### config.mk
export PLATFORM = ihp-sg13g2
export DESIGN_NAME = adc_sampler
export DESIGN_NICKNAME = d
export VERILOG_FILES = /design/src/rtl/adc_sampler_pkg.sv /design/src/rtl/adc_sampler_sample_tick_gen.sv /design/src/rtl/adc_sampler.sv
export SDC_FILE = /design/constraint.sdc
export NUM_CORES = 1
export LEC_CHECK = 0
export BUFFER_PORTS_ARGS = -buffer_cell sg13g2_buf_2
export CORE_MARGIN = 24
export CORE_UTILIZATION = 35
export CTS_CLUSTER_DIAMETER = 120
export DETAILED_ROUTE_END_ITERATION = 10
export PLACE_DENSITY = 0.63
export SLEW_MARGIN = 25
export SYNTH_ARGS = -nofsm -noshare
export SYNTH_HDL_FRONTEND = slang
export SYNTH_SLANG_ARGS = --single-unit
### constraint.sdc
create_clock -name sysclk -period 2 [get_ports sysclk]
set_input_delay 0.3 -clock sysclk [delete_from_list [all_inputs] [get_ports sysclk]]
set_output_delay 0.3 -clock sysclk [all_outputs]
set_load 0.05 [all_outputs]
### src/rtl/adc_sampler_pkg.sv
// Shared constants and FSM encoding for the adc_sampler sample sequencer/averager.
package adc_sampler_pkg;

  localparam int unsigned ADC_W        = 10;
  localparam int unsigned TICK_DIV_DEF = 5000;
  localparam int unsigned AVG_LOG2_DEF = 2;
  localparam int unsigned TIMEOUT_DEF  = 1023;

  typedef enum logic [1:0] {
    IDLE,
    START,
    WAIT,
    ACC
  } state_t;

endpackage

### src/rtl/adc_sampler_sample_tick_gen.sv
// Free-running divider producing a one-cycle sample tick every TICK_DIV sysclk cycles.
module sample_tick_gen
  import adc_sampler_pkg::*;
#(
  parameter int unsigned TICK_DIV = TICK_DIV_DEF
) (
  input  logic sysclk,
  input  logic rst_n,
  output logic tick
);

  localparam int unsigned CNT_W = (TICK_DIV > 1) ? $clog2(TICK_DIV) : 1;

  logic [CNT_W-1:0] cnt;
  logic [CNT_W-1:0] cnt_nxt;

  always_comb begin
    cnt_nxt = (cnt == CNT_W'(TICK_DIV - 1)) ? '0 : cnt + CNT_W'(1);
  end

  // tick is registered against the next count so it is high while cnt == TICK_DIV-1
  always_ff @(posedge sysclk or negedge rst_n) begin
    if (!rst_n) begin
      cnt  <= '0;
      tick <= 1'b0;
    end else begin
      cnt  <= cnt_nxt;
      tick <= (cnt_nxt == CNT_W'(TICK_DIV - 1));
    end
  end

endmodule

### src/rtl/adc_sampler.sv
// Sample-rate sequencer for spi2adc: ticks, starts conversions, averages results, flags stalls/overruns.
// Define ADC_SAMPLER_AVG_EN to average 2^AVG_LOG2 conversions; otherwise every conversion is output.
module adc_sampler
  import adc_sampler_pkg::*;
#(
  parameter int unsigned TICK_DIV = TICK_DIV_DEF,
  parameter int unsigned AVG_LOG2 = AVG_LOG2_DEF,
  parameter int unsigned TIMEOUT  = TIMEOUT_DEF
) (
  input  logic             sysclk,
  input  logic             rst_n,
  output logic             adc_start,
  input  logic [ADC_W-1:0] adc_data,
  input  logic             adc_valid,
  output logic [ADC_W-1:0] sample,
  output logic             sample_valid,
  output logic             tick,
  output logic             timeout_err,
  output logic             overrun_err,
  input  logic             clear_err
);

  localparam int unsigned TO_W = $clog2(TIMEOUT + 1);

  state_t          state;
  logic            valid_q;
  logic            valid_rise;
  logic [TO_W-1:0] to_cnt;

  sample_tick_gen #(
    .TICK_DIV(TICK_DIV)
  ) u_tick (
    .sysclk(sysclk),
    .rst_n (rst_n),
    .tick  (tick)
  );

  assign valid_rise = adc_valid & ~valid_q;

`ifdef ADC_SAMPLER_AVG_EN
  localparam int unsigned ACC_W = ADC_W + AVG_LOG2;
  localparam int unsigned CNT_W = AVG_LOG2 + 1;
  localparam int unsigned AVG_N = 1 << AVG_LOG2;

  logic [ACC_W-1:0] acc;
  logic [ACC_W-1:0] acc_sum;
  logic [CNT_W-1:0] n_acc;
  logic [CNT_W-1:0] n_acc_inc;

  always_comb begin
    acc_sum   = acc + ACC_W'(adc_data);
    n_acc_inc = n_acc + CNT_W'(1);
  end
`else
  // AVG_LOG2 has no effect when averaging is compiled out
  if (AVG_LOG2 != 0) begin : g_avg_log2_ignored
  end
`endif

  // to_cnt counts cycles since adc_start rose; it is zero during START
  always_ff @(posedge sysclk or negedge rst_n) begin
    if (!rst_n) begin
      state        <= IDLE;
      valid_q      <= 1'b0;
      to_cnt       <= '0;
      adc_start    <= 1'b0;
      sample       <= '0;
      sample_valid <= 1'b0;
      timeout_err  <= 1'b0;
      overrun_err  <= 1'b0;
`ifdef ADC_SAMPLER_AVG_EN
      acc          <= '0;
      n_acc        <= '0;
`endif
    end else begin
      valid_q      <= adc_valid;
      adc_start    <= 1'b0;
      sample_valid <= 1'b0;

      if (clear_err) begin
        timeout_err <= 1'b0;
        overrun_err <= 1'b0;
      end
      if (tick && (state != IDLE)) begin
        overrun_err <= 1'b1;
      end

      case (state)
        IDLE: begin
          if (tick) begin
            state     <= START;
            adc_start <= 1'b1;
            to_cnt    <= '0;
          end
        end
        START: begin
          to_cnt <= to_cnt + TO_W'(1);
          state  <= WAIT;
        end
        WAIT: begin
          if (valid_rise) begin
            state <= ACC;
          end else if (to_cnt >= TO_W'(TIMEOUT - 1)) begin
            timeout_err <= 1'b1;
            state       <= IDLE;
`ifdef ADC_SAMPLER_AVG_EN
            acc         <= '0;
            n_acc       <= '0;
`endif
          end else begin
            to_cnt <= to_cnt + TO_W'(1);
          end
        end
        ACC: begin
`ifdef ADC_SAMPLER_AVG_EN
          if (n_acc_inc == CNT_W'(AVG_N)) begin
            sample       <= ADC_W'(acc_sum >> AVG_LOG2);
            sample_valid <= 1'b1;
            acc          <= '0;
            n_acc        <= '0;
          end else begin
            acc   <= acc_sum;
            n_acc <= n_acc_inc;
          end
`else
          sample       <= adc_data;
          sample_valid <= 1'b1;
`endif
          state <= IDLE;
        end
        default: state <= IDLE;
      endcase
    end
  end

endmodule

==> results of run 1 <==
cells in the mapped netlist, types with 2 or more instances:
cell       n  area (sq um)
a21o_1     2          25.4
a21oi_1    3          27.2
a221oi_1   3          43.5
and2_1     5          45.4
dfrbpq_1  41          2010
inv_1     12          65.3
mux2_1    16           290
nand2_1    9          65.3
nand2b_1   4          36.3
nand3_1    6          54.4
nand4_1    6          65.3
nor2_1    17           123
nor2b_1    4          36.3
nor3_1     6          54.4
nor3_2     2          32.7
nor4_1     4          43.5
nor4_2     2          43.5
o21ai_1    3          27.2
or2_1      3          27.2
or4_1      2          29.0
xnor2_1    9           131
xor2_1     3          43.5
kinds of logic (layout without fill, tap and decap cells):
kind of cell	Yosys count	count (layout)
AO/OA/AOI/OAI	12	12
XOR/XNOR	12	12
buffers and inverters	15	65
flip-flops	41	41
multiplexers	16	16
AND/OR/NAND/NOR	75	75
worst max path at each step:
stage | start | endpoint | slack (ns) | cells past startpoint
floorplan | u_tick.tick | to_cnt[6] | 0.86 | 5
global placement | adc_valid | to_cnt[2] | 0.76 | 6
detailed placement | adc_valid | to_cnt[2] | 0.71 | 6
CTS | state[1] | to_cnt[2] | 0.79 | 5
global route | state[1] | to_cnt[2] | 0.71 | 5
finish | state[1] | to_cnt[2] | 0.81 | 5
per-stage QoR:
| step | cell area [sq um] | utilization (%) | hold slack [ns] | std cells | total power [W] |
|---|---|---|---|---|---|
| floorplan | 3420 | - | 0.279 | 171 | 0.00181 |
| global placement | 3710 | 39.7 | 0.279 | 205 | 0.00196 |
| detailed placement | 3710 | 39.7 | 0.287 | 205 | 0.00196 |
| CTS | 3880 | 41.6 | 0.159 | 221 | 0.00234 |
| global route | 3880 | 41.6 | 0.143 | 221 | 0.00243 |
| finish | 3880 | 41.6 | 0.169 | 221 | 0.00231 |
final cells by class:
cell class,instances,area [sq um]
inverter,13,72.6
sequential,41,2010
multi-input combinational,115,1320
timing repair buffer,36,312
fill,569,5460
clock inverter,7,38.1
clock buffer,9,131
critical path: cells and delay by family, from the launching register on:
| family | cells | cell delay, ns |
|---|---|---|
| DFF | 1 | 0.23 |
| AOI/OAI and AO/OA | 1 | 0.17 |
| buffers and inverters | 1 | 0.16 |
| and+or+nand+nor | 2 | 0.31 |
| muxes | 1 | 0.19 |
sequential cells by signal, indices dropped and copies added (netlist names):
name	cells
adc_start	1
u_tick.cnt	13
sample	10
sample_valid	1
state	2
u_tick.tick	1
overrun_err	1
timeout_err	1
valid_q	1
to_cnt	10
metal layers:
layer	vias up	GRT usage, %
Metal1	721	-
Metal4	0	0
Metal3	6	6.11
Metal2	602	8.33
Metal5	-	0
power by group:
| group | internal [W] | total [W] | switching (W) |
|---|---|---|---|
| Clock | 0.000176 | 0.000363 | 0.000187 |
| Combinational | 0.000205 | 0.000526 | 0.000321 |
| Sequential | 0.00134 | 0.00142 | 0.0000811 |
==> metrics, run 1 <==
status=finished clean; final WL=5240 microns; cells along the critical path=nor2b_2 -> a22oi_1 -> buf_1 -> nor3_1 -> mux2_1; CTS resizes=0; CTS H-tree lvls=3; total CTS buffers=9; Worst R2R Start=state[1]; Synth warnings=1; CTS tree=done; Area Growth Syn to Fin=13.4%; unrepaired setup endpoints after global routing=false; CP max stage cell=dfrbpq_1; antenna violations before repair=0; fin crit share=around three fifths; Distinct cells, synth=31; first-pass GRT wire length=8450 microns; Final WS setup=0.810 ns; commonest non-fill, non-tap cells in the layout=dfrbpq_1, buf_2, inv_1; vias per inst=6.01; hold crit path type=primary input to flip-flop; Max clock buf depth=2; # Taps=0; Slew HR=89.0%; final net count=230; Net Count, Synth=185; Die H=147 microns; Setup Viol. Count Final=0; xor and xnor area share after synthesis=5.09%; RD Place Congestion=0.512; IO buf count=28; Syn Inst Count=171; Metal2 WL=2610 microns; share of cells above drive strength 1=19.5%; most common cell after layout, fill and taps aside=dfrbpq_1; slew at the pin with the worst max-slew slack=0.276 ns; Clock transition at path regs=0.04 ns; Top Ports=29; max-cap violations=0; Reg2Reg Depth=5; die area=21,600 sq um; Critical Path RT=2.11 ns; Hold EP=valid_q; CP Class=flip-flop to flip-flop; Starting Density=36.6%; highest routed metal layer=Metal4; top_reg_cell synth=dfrbpq_1; Post-DP HPWL=3930 microns; vias in the first global route=between 1,000 and 1,500; main combinational cell family by area after synthesis=simple AND/OR/NAND/NOR gates; dpl ws=around 0.71 ns; largest net degree at the start of global routing=9; pwr/cell area=595 nW/um^2; hold bufs inserted after CTS=0; gr usage total=3.55%; Max Freq=0.841 GHz; die width=147 microns; final hold vios=0; sequential share of the synthesized area=between 50% and 60%; Post-Route Skew=0.00377 ns; post-layout min period=1.19 ns; DRT antenna net count=0; CORE AREA=9340 sq um; Hold Startpoint=adc_valid; grt total ovfl=0; Metal3 routed WL=about 2600 microns; mux cell area share after synthesis=8.48%; Root Buffer=buf_4; post-synthesis simple-gate area fraction=a little over a fifth; compound-cell area share of the yosys netlist=3.92%; row count=25; ANT cells=0; #FFs+latches synth=41; maximum vdd ir drop=between 2 and 3 mV; Setup Buffers After CTS=0; Sum Neg Setup Slack=0 ns; Worst Hold Depth=1; DRC=0; Max Slew Vio Count=0; Worst R2R Setup Slack=between 0.8 and 0.9 ns; Worst Path Max Fanout=6; clk sinks=41; TritonRoute pass-1 iters=4; Syn Std Cell Area=approximately 3400 sq um; max incr delay on CP=~0.23 ns; DR iter-0 viols=68; WL per Instance=23.7 microns; Skew-Pair Late Insertion Delay=0.23 ns; CP startpoint kind=flip-flop; leak pwr=~360 nW; vias after detailed routing=~1,300; Metal4 wire length=8 microns; worst flop-to-flop path endpoint=to_cnt[2]; pins over their fanout limit=0; CP Capture Type=flip-flop; Arr. time, crit path=between 1 and 1.5 ns; average cell area after synthesis=20.0 sq um
Note: power is estimated with default switching activity, not from simulation.
==> run 2: changes to the inputs <==
- ABC_AREA: not set -> 1
- clock period: 2 -> 1.25 ns (I/O delays scaled with it)
==> run 2 against run 1 <==
Synthesized area up 3.3%. Critical endpoint is now u_tick.tick. Total power grew 3.2%. Critical path type unchanged. Setup slack got worse by 0.74 ns. Cell count increased by 23%. First-iteration DRC count decreased by 34%.
==> metrics, run 2 <==
status=finished clean; Syn Std Cell Area=between 3000 and 4000 sq um; worst hold slack=0.0603 ns; cell taking the most area after synthesis=dfrbpq_1; post-layout min period=1.18 ns; vias after detailed routing=roughly 1,400; TritonRoute pass-1 iters=4; commonest cells in the netlist=dfrbpq_1, inv_1, nand2_1; CP startpoint kind=flip-flop; commonest non-fill, non-tap cells in the layout=dfrbpq_1, inv_1, buf_2; share of cells above drive strength 1=20.7%; max-cap violations=0; Max Slew Vio Count=0; Critical Path RT=approximately 1.4 ns; Reg with most FFs=u_tick.cnt; grt total ovfl=0; total CTS buffers=9; final net count=280; maximum vdd ir drop=3.60 mV; die area=22,100 sq um; CTS H-tree lvls=3; CP Capture Type=flip-flop; Synth warnings=1; ANT cells=0; DR iter-0 viols=45; WL per Instance=20.2 microns; die width=149 microns; Metal4 wire length=72 microns; final hold vios=0; gr usage total=3.53%; largest net degree at the start of global routing=9; max reg flops=13; CORE AREA=between 9000 and 10,000 sq um; pins over their fanout limit=0; ranking of synthesized cells by area=dfrbpq_1, nand2_1, mux2_1; hold bufs inserted after CTS=0; cells along the critical path=inv_1 -> nor3_2 -> nand4_1 -> buf_2 -> nor2_2 -> nand3_1 -> nand2_1 -> nand2_2 -> nor3_2; clk sinks=41; most common cell in the netlist=dfrbpq_1; Top Ports=29; antenna violations before repair=0; CP dominant cell by count=nor3_2; most common cell after layout, fill and taps aside=dfrbpq_1; Net Count, Synth=223; Area Growth Syn to Fin=16.8%; # Taps=0; RD Place Congestion=0.486; CP max stage cell=dfrbpq_2; Post-Route Skew=0.00297 ns; leak pwr=348 nW; CP top delay family=simple AND/OR/NAND/NOR gates; row count=25; Metal3 routed WL=between 2000 and 2500 microns; Die H=about 150 microns; CP bufs+invs=2; top_reg_cell synth=dfrbpq_1; Post-DP HPWL=between 4000 and 5000 microns; CTS tree=done; IO buf count=28; Worst Path Max Fanout=4; Setup Viol. Count Final=0; Syn Inst Count=209; Clock transition at path regs=0.04 ns; Starting Density=a little under two fifths; Max clock buf depth=2; sequential share of the synthesized area=a little under three fifths; max incr delay on CP=0.20 ns; Core Util, Final=43.6%; Root Buffer=buf_4; Top Registers=u_tick.cnt x13, sample x10, to_cnt x10; hold crit path type=primary input to flip-flop; Slew HR=between 90% and 100%; fin crit share=94.4%; DP Area=3900 sq um; vias per inst=5.20; first-pass GRT wire length=8630 microns; Distinct cells, synth=21; top-area cell type share of the netlist area=between 50 and 60%; vias in the first global route=1,513; DRC=0; DRT antenna net count=0; Metal2 WL=3170 microns; final WL=5480 microns; slew at the pin with the worst max-slew slack=between 0.2 and 0.25 ns; pwr/cell area=577 nW/um^2; Skew-Pair Late Insertion Delay=0.22 ns; average cell area after synthesis=about 17 sq um; Design Area, Final=between 4000 and 5000 sq um; Arr. time, crit path=1.28 ns; #FFs+latches synth=41; unrepaired setup endpoints after global routing=true; CP Class=flip-flop to flip-flop; Max Freq=0.847 GHz
-- run 2: changes by cell type after synthesis, moves of 6 or more --
cell     delta
nand2_1    +18
inv_1      +16
nand3_1    +14
o21ai_1     +8
nor2_1      +7
mux2_1      -6
-- run 2: path summary, 6_finish.rpt --
path                                from          end  slack (ns)  cells past startpoint
hold / removal                 adc_valid      valid_q        0.06                      1
setup reg to reg           u_tick.cnt[2]  u_tick.tick        0.07                      9
setup / recovery           u_tick.cnt[2]  u_tick.tick        0.07                      9
max in group asynchronous          rst_n    to_cnt[2]        0.67                      3
hold reg to reg              overrun_err  overrun_err        0.29                      2
min in group asynchronous          rst_n    sample[8]        0.20                      1
-- run 2: metal layers --
metal   vias to the layer above  GRT usage (%)  part of all wire (%)
Metal1                      822              -                     -
Metal4                        0              0                   1.3
Metal3                       10           5.79                    41
Metal5                        -              0                     0
Metal2                      578           8.63                    58
-- run 2: power breakdown --
| group | internal, W | total (W) | switching (W) |
|---|---|---|---|
| clock | 0.000281 | 0.000572 | 0.000291 |
| combinational | 0.0000304 | 0.0000838 | 0.0000534 |
| sequential | 0.00172 | 0.00173 | 0.00000510 |
-- run 2: cell families after synthesis --
| group | share of synthesized area, % |
|---|---|
| compound gates | 3.59 |
| flops | 56.8 |
| simple gates | 23.8 |
| xor+xnor | 5.74 |
| buf+inv | 4.92 |
| mux | 5.13 |
-- run 2: area by class of cell --
| type | count | area, sq um |
|---|---|---|
| Clock buffer | 9 | 131 |
| Multi-Input combinational cell | 137 | 1380 |
| Fill cell | 588 | 5350 |
| Sequential cell | 41 | 2010 |
| Inverter | 28 | 154 |
| Timing Repair Buffer | 49 | 421 |
| Clock inverter | 7 | 38.1 |
-- run 2: stage by stage --
stage	setup TNS (ns)	std cells	worst slack (ns)	total power (W)
final	0	271	0.0698	0.00238
after global routing	-0.0735	271	-0.0343	0.00245
after CTS	0	266	0.0632	0.00240
after detailed placement	0	250	0.0779	0.00183
after global placement	0	250	0.102	0.00183
after floorplan	0	209	0.138	0.00178
-- run 2: what timing repair did --
action,4_1_cts,5_1_grt
gates resized for setup,0,9
setup buffers,0,5
endpoints found under the setup margin,0,12
-- run 2: worst register-to-register path, delay by kind of cell, from the launching register on --
| kind | cells | stage delay, ns |
|---|---|---|
| buf+inv | 2 | 0.18 |
| simple gates | 7 | 0.67 |
| flops | 1 | 0.20 |
==> run 3: changes to the inputs <==
- BUFFER_PORTS_ARGS: -buffer_cell sg13g2_buf_2 -> -buffer_cell sg13g2_buf_4
==> run 3 against run 2 <==
First-iteration DRC count rose by 29%. Setup slack gained 0.019 ns. Sequential cell count stayed put. Largest power group unchanged. Largest cell class unchanged.
==> metrics, run 3 (synthesis gave the netlist of run 2 again) <==
status=finished clean; Setup Buffers After CTS=0; vias after detailed routing=1,420; Arr. time, crit path=1.26 ns; TritonRoute pass-1 iters=3; CTS tree=done; grt total ovfl=0; Setup Viol. Count Final=0; Post-DP HPWL=4310 microns; Top Registers=u_tick.cnt x13, sample x10, to_cnt x10; Slew HR=91.0%; Area Growth Syn to Fin=19.7%; CTS H-tree lvls=3; Critical Path RT=about 1.4 ns; pins over their fanout limit=0; commonest non-fill, non-tap cells in the layout=dfrbpq_1, buf_4, inv_1; largest net degree at the start of global routing=9; RD Place Congestion=a little under 0.5; first-pass GRT wire length=around 8900 microns; worst hold slack=0.0482 ns; Worst R2R Setup Slack=0.09 ns; Layout fillers=578; placed insts=249; Post-Route Skew=roughly 0.0027 ns; Die H=149 microns; Clock transition at path regs=approximately 0.040 ns; unrepaired setup endpoints after global routing=true; hold crit path type=primary input to flip-flop; sequential cell area=2010 sq um; final hold vios=0; Metal2 WL=3150 microns; fin crit share=92.9%; multi-input combinational cell area=1380 sq um; DR iter-0 viols=58; highest routed metal layer=Metal4; final net count=274; Max clock buf depth=2; die area=22,100 sq um; CP startpoint kind=flip-flop; IO buf count=28; CP bufs+invs=1; vias in the first global route=1,491; CP Class=flip-flop to flip-flop; gr usage total=about 3.7%; Metal4 wire length=roughly 33 microns; leak pwr=about 350 nW; # Taps=0; total CTS buffers=9; max incr delay on CP=roughly 0.19 ns; CP top delay family=simple AND/OR/NAND/NOR gates; Worst Path Max Fanout=4; vias per inst=5.36; Root Buffer=buf_4; hold bufs inserted after CTS=0; WL per Instance=20.6 microns; Max Slew Vio Count=0; DRT antenna net count=0; CORE AREA=9480 sq um; antenna violations before repair=0; post-layout min period=around 1.2 ns; Max Freq=approximately 0.86 GHz; most common cell after layout, fill and taps aside=dfrbpq_1; CP max stage cell=dfrbpq_1; CP Capture Type=flip-flop; maximum vdd ir drop=4.94 mV; pwr/cell area=around 570 nW/um^2; slew at the pin with the worst max-slew slack=~0.23 ns; Sum Neg Setup Slack=0 ns; Layout Cells excl Fill=between 200 and 300; final WL=about 5400 microns; Metal3 routed WL=around 2300 microns; die width=149 microns; cells along the critical path=nand2_2 -> nor3_2 -> nand4_1 -> buf_2 -> nor2_2 -> nand3_1 -> nand2_1 -> nand2_2 -> nor3_2; row count=25; Starting Density=between 30 and 40%; max-cap violations=0; DRC=0; Skew-Pair Late Insertion Delay=0.23 ns; Reg with most FFs=u_tick.cnt; max reg flops=13; clk sinks=41; Top Ports=29; share of cells above drive strength 1=19.6%; ANT cells=0
[run 3: cell types whose count changed in the layout (fill, tap and decap cells not counted), moves of 3 or more]
| cell | change |
|---|---|
| buf_1 | -6 |
| dfrbpq_1 | +3 |
| buf_4 | +28 |
| dfrbpq_2 | -3 |
| buf_2 | -28 |
[run 3: timing repair]
item | in CTS | in global routing
endpoints found under the setup margin | 0 | 6
hold endpoints to repair | 0 | 0
resized for setup | 0 | 5
[run 3: layer usage]
metal   vias up  track usage, %
Metal4        0               0
Metal5        -               0
Metal3        3            5.73
Metal1      811               -
Metal2      606            9.32
[run 3: path summary, 6_finish.rpt]
check	end	from	cells after the start
worst min-delay path	valid_q	adc_valid	1
worst max-delay path	u_tick.tick	u_tick.cnt[1]	9
max in group asynchronous	sample[0]	rst_n	3
worst min register to register	overrun_err	overrun_err	2
worst max register to register	u_tick.tick	u_tick.cnt[1]	9
min in group asynchronous	u_tick.cnt[10]	rst_n	1
[run 3: stage by stage]
step	cell area (sq um)	worst slack, ns	total power [W]	util (%)
CTS	4210	0.0642	0.00243	44.4
global placement	4040	0.0888	0.00185	42.7
global route	4230	-0.0154	0.00249	44.7
floorplan	3540	0.138	0.00178	-
finish	4230	0.0891	0.00241	44.7
detailed placement	4040	0.0861	0.00185	42.7
[run 3: power breakdown]
| part | switching (W) | internal [W] |
|---|---|---|
| Clock | 0.000300 | 0.000281 |
| Sequential | 0.00000561 | 0.00172 |
| Combinational | 0.0000533 | 0.0000458 |
[run 3: final cells by class]
type	instances	area share, %
clock inverters	7	0.900
inverters	28	3.60
repair buffers	43	12.5
clock buffers	9	3.08
flip-flops and latches	41	47.4
multi-input cells	137	32.5
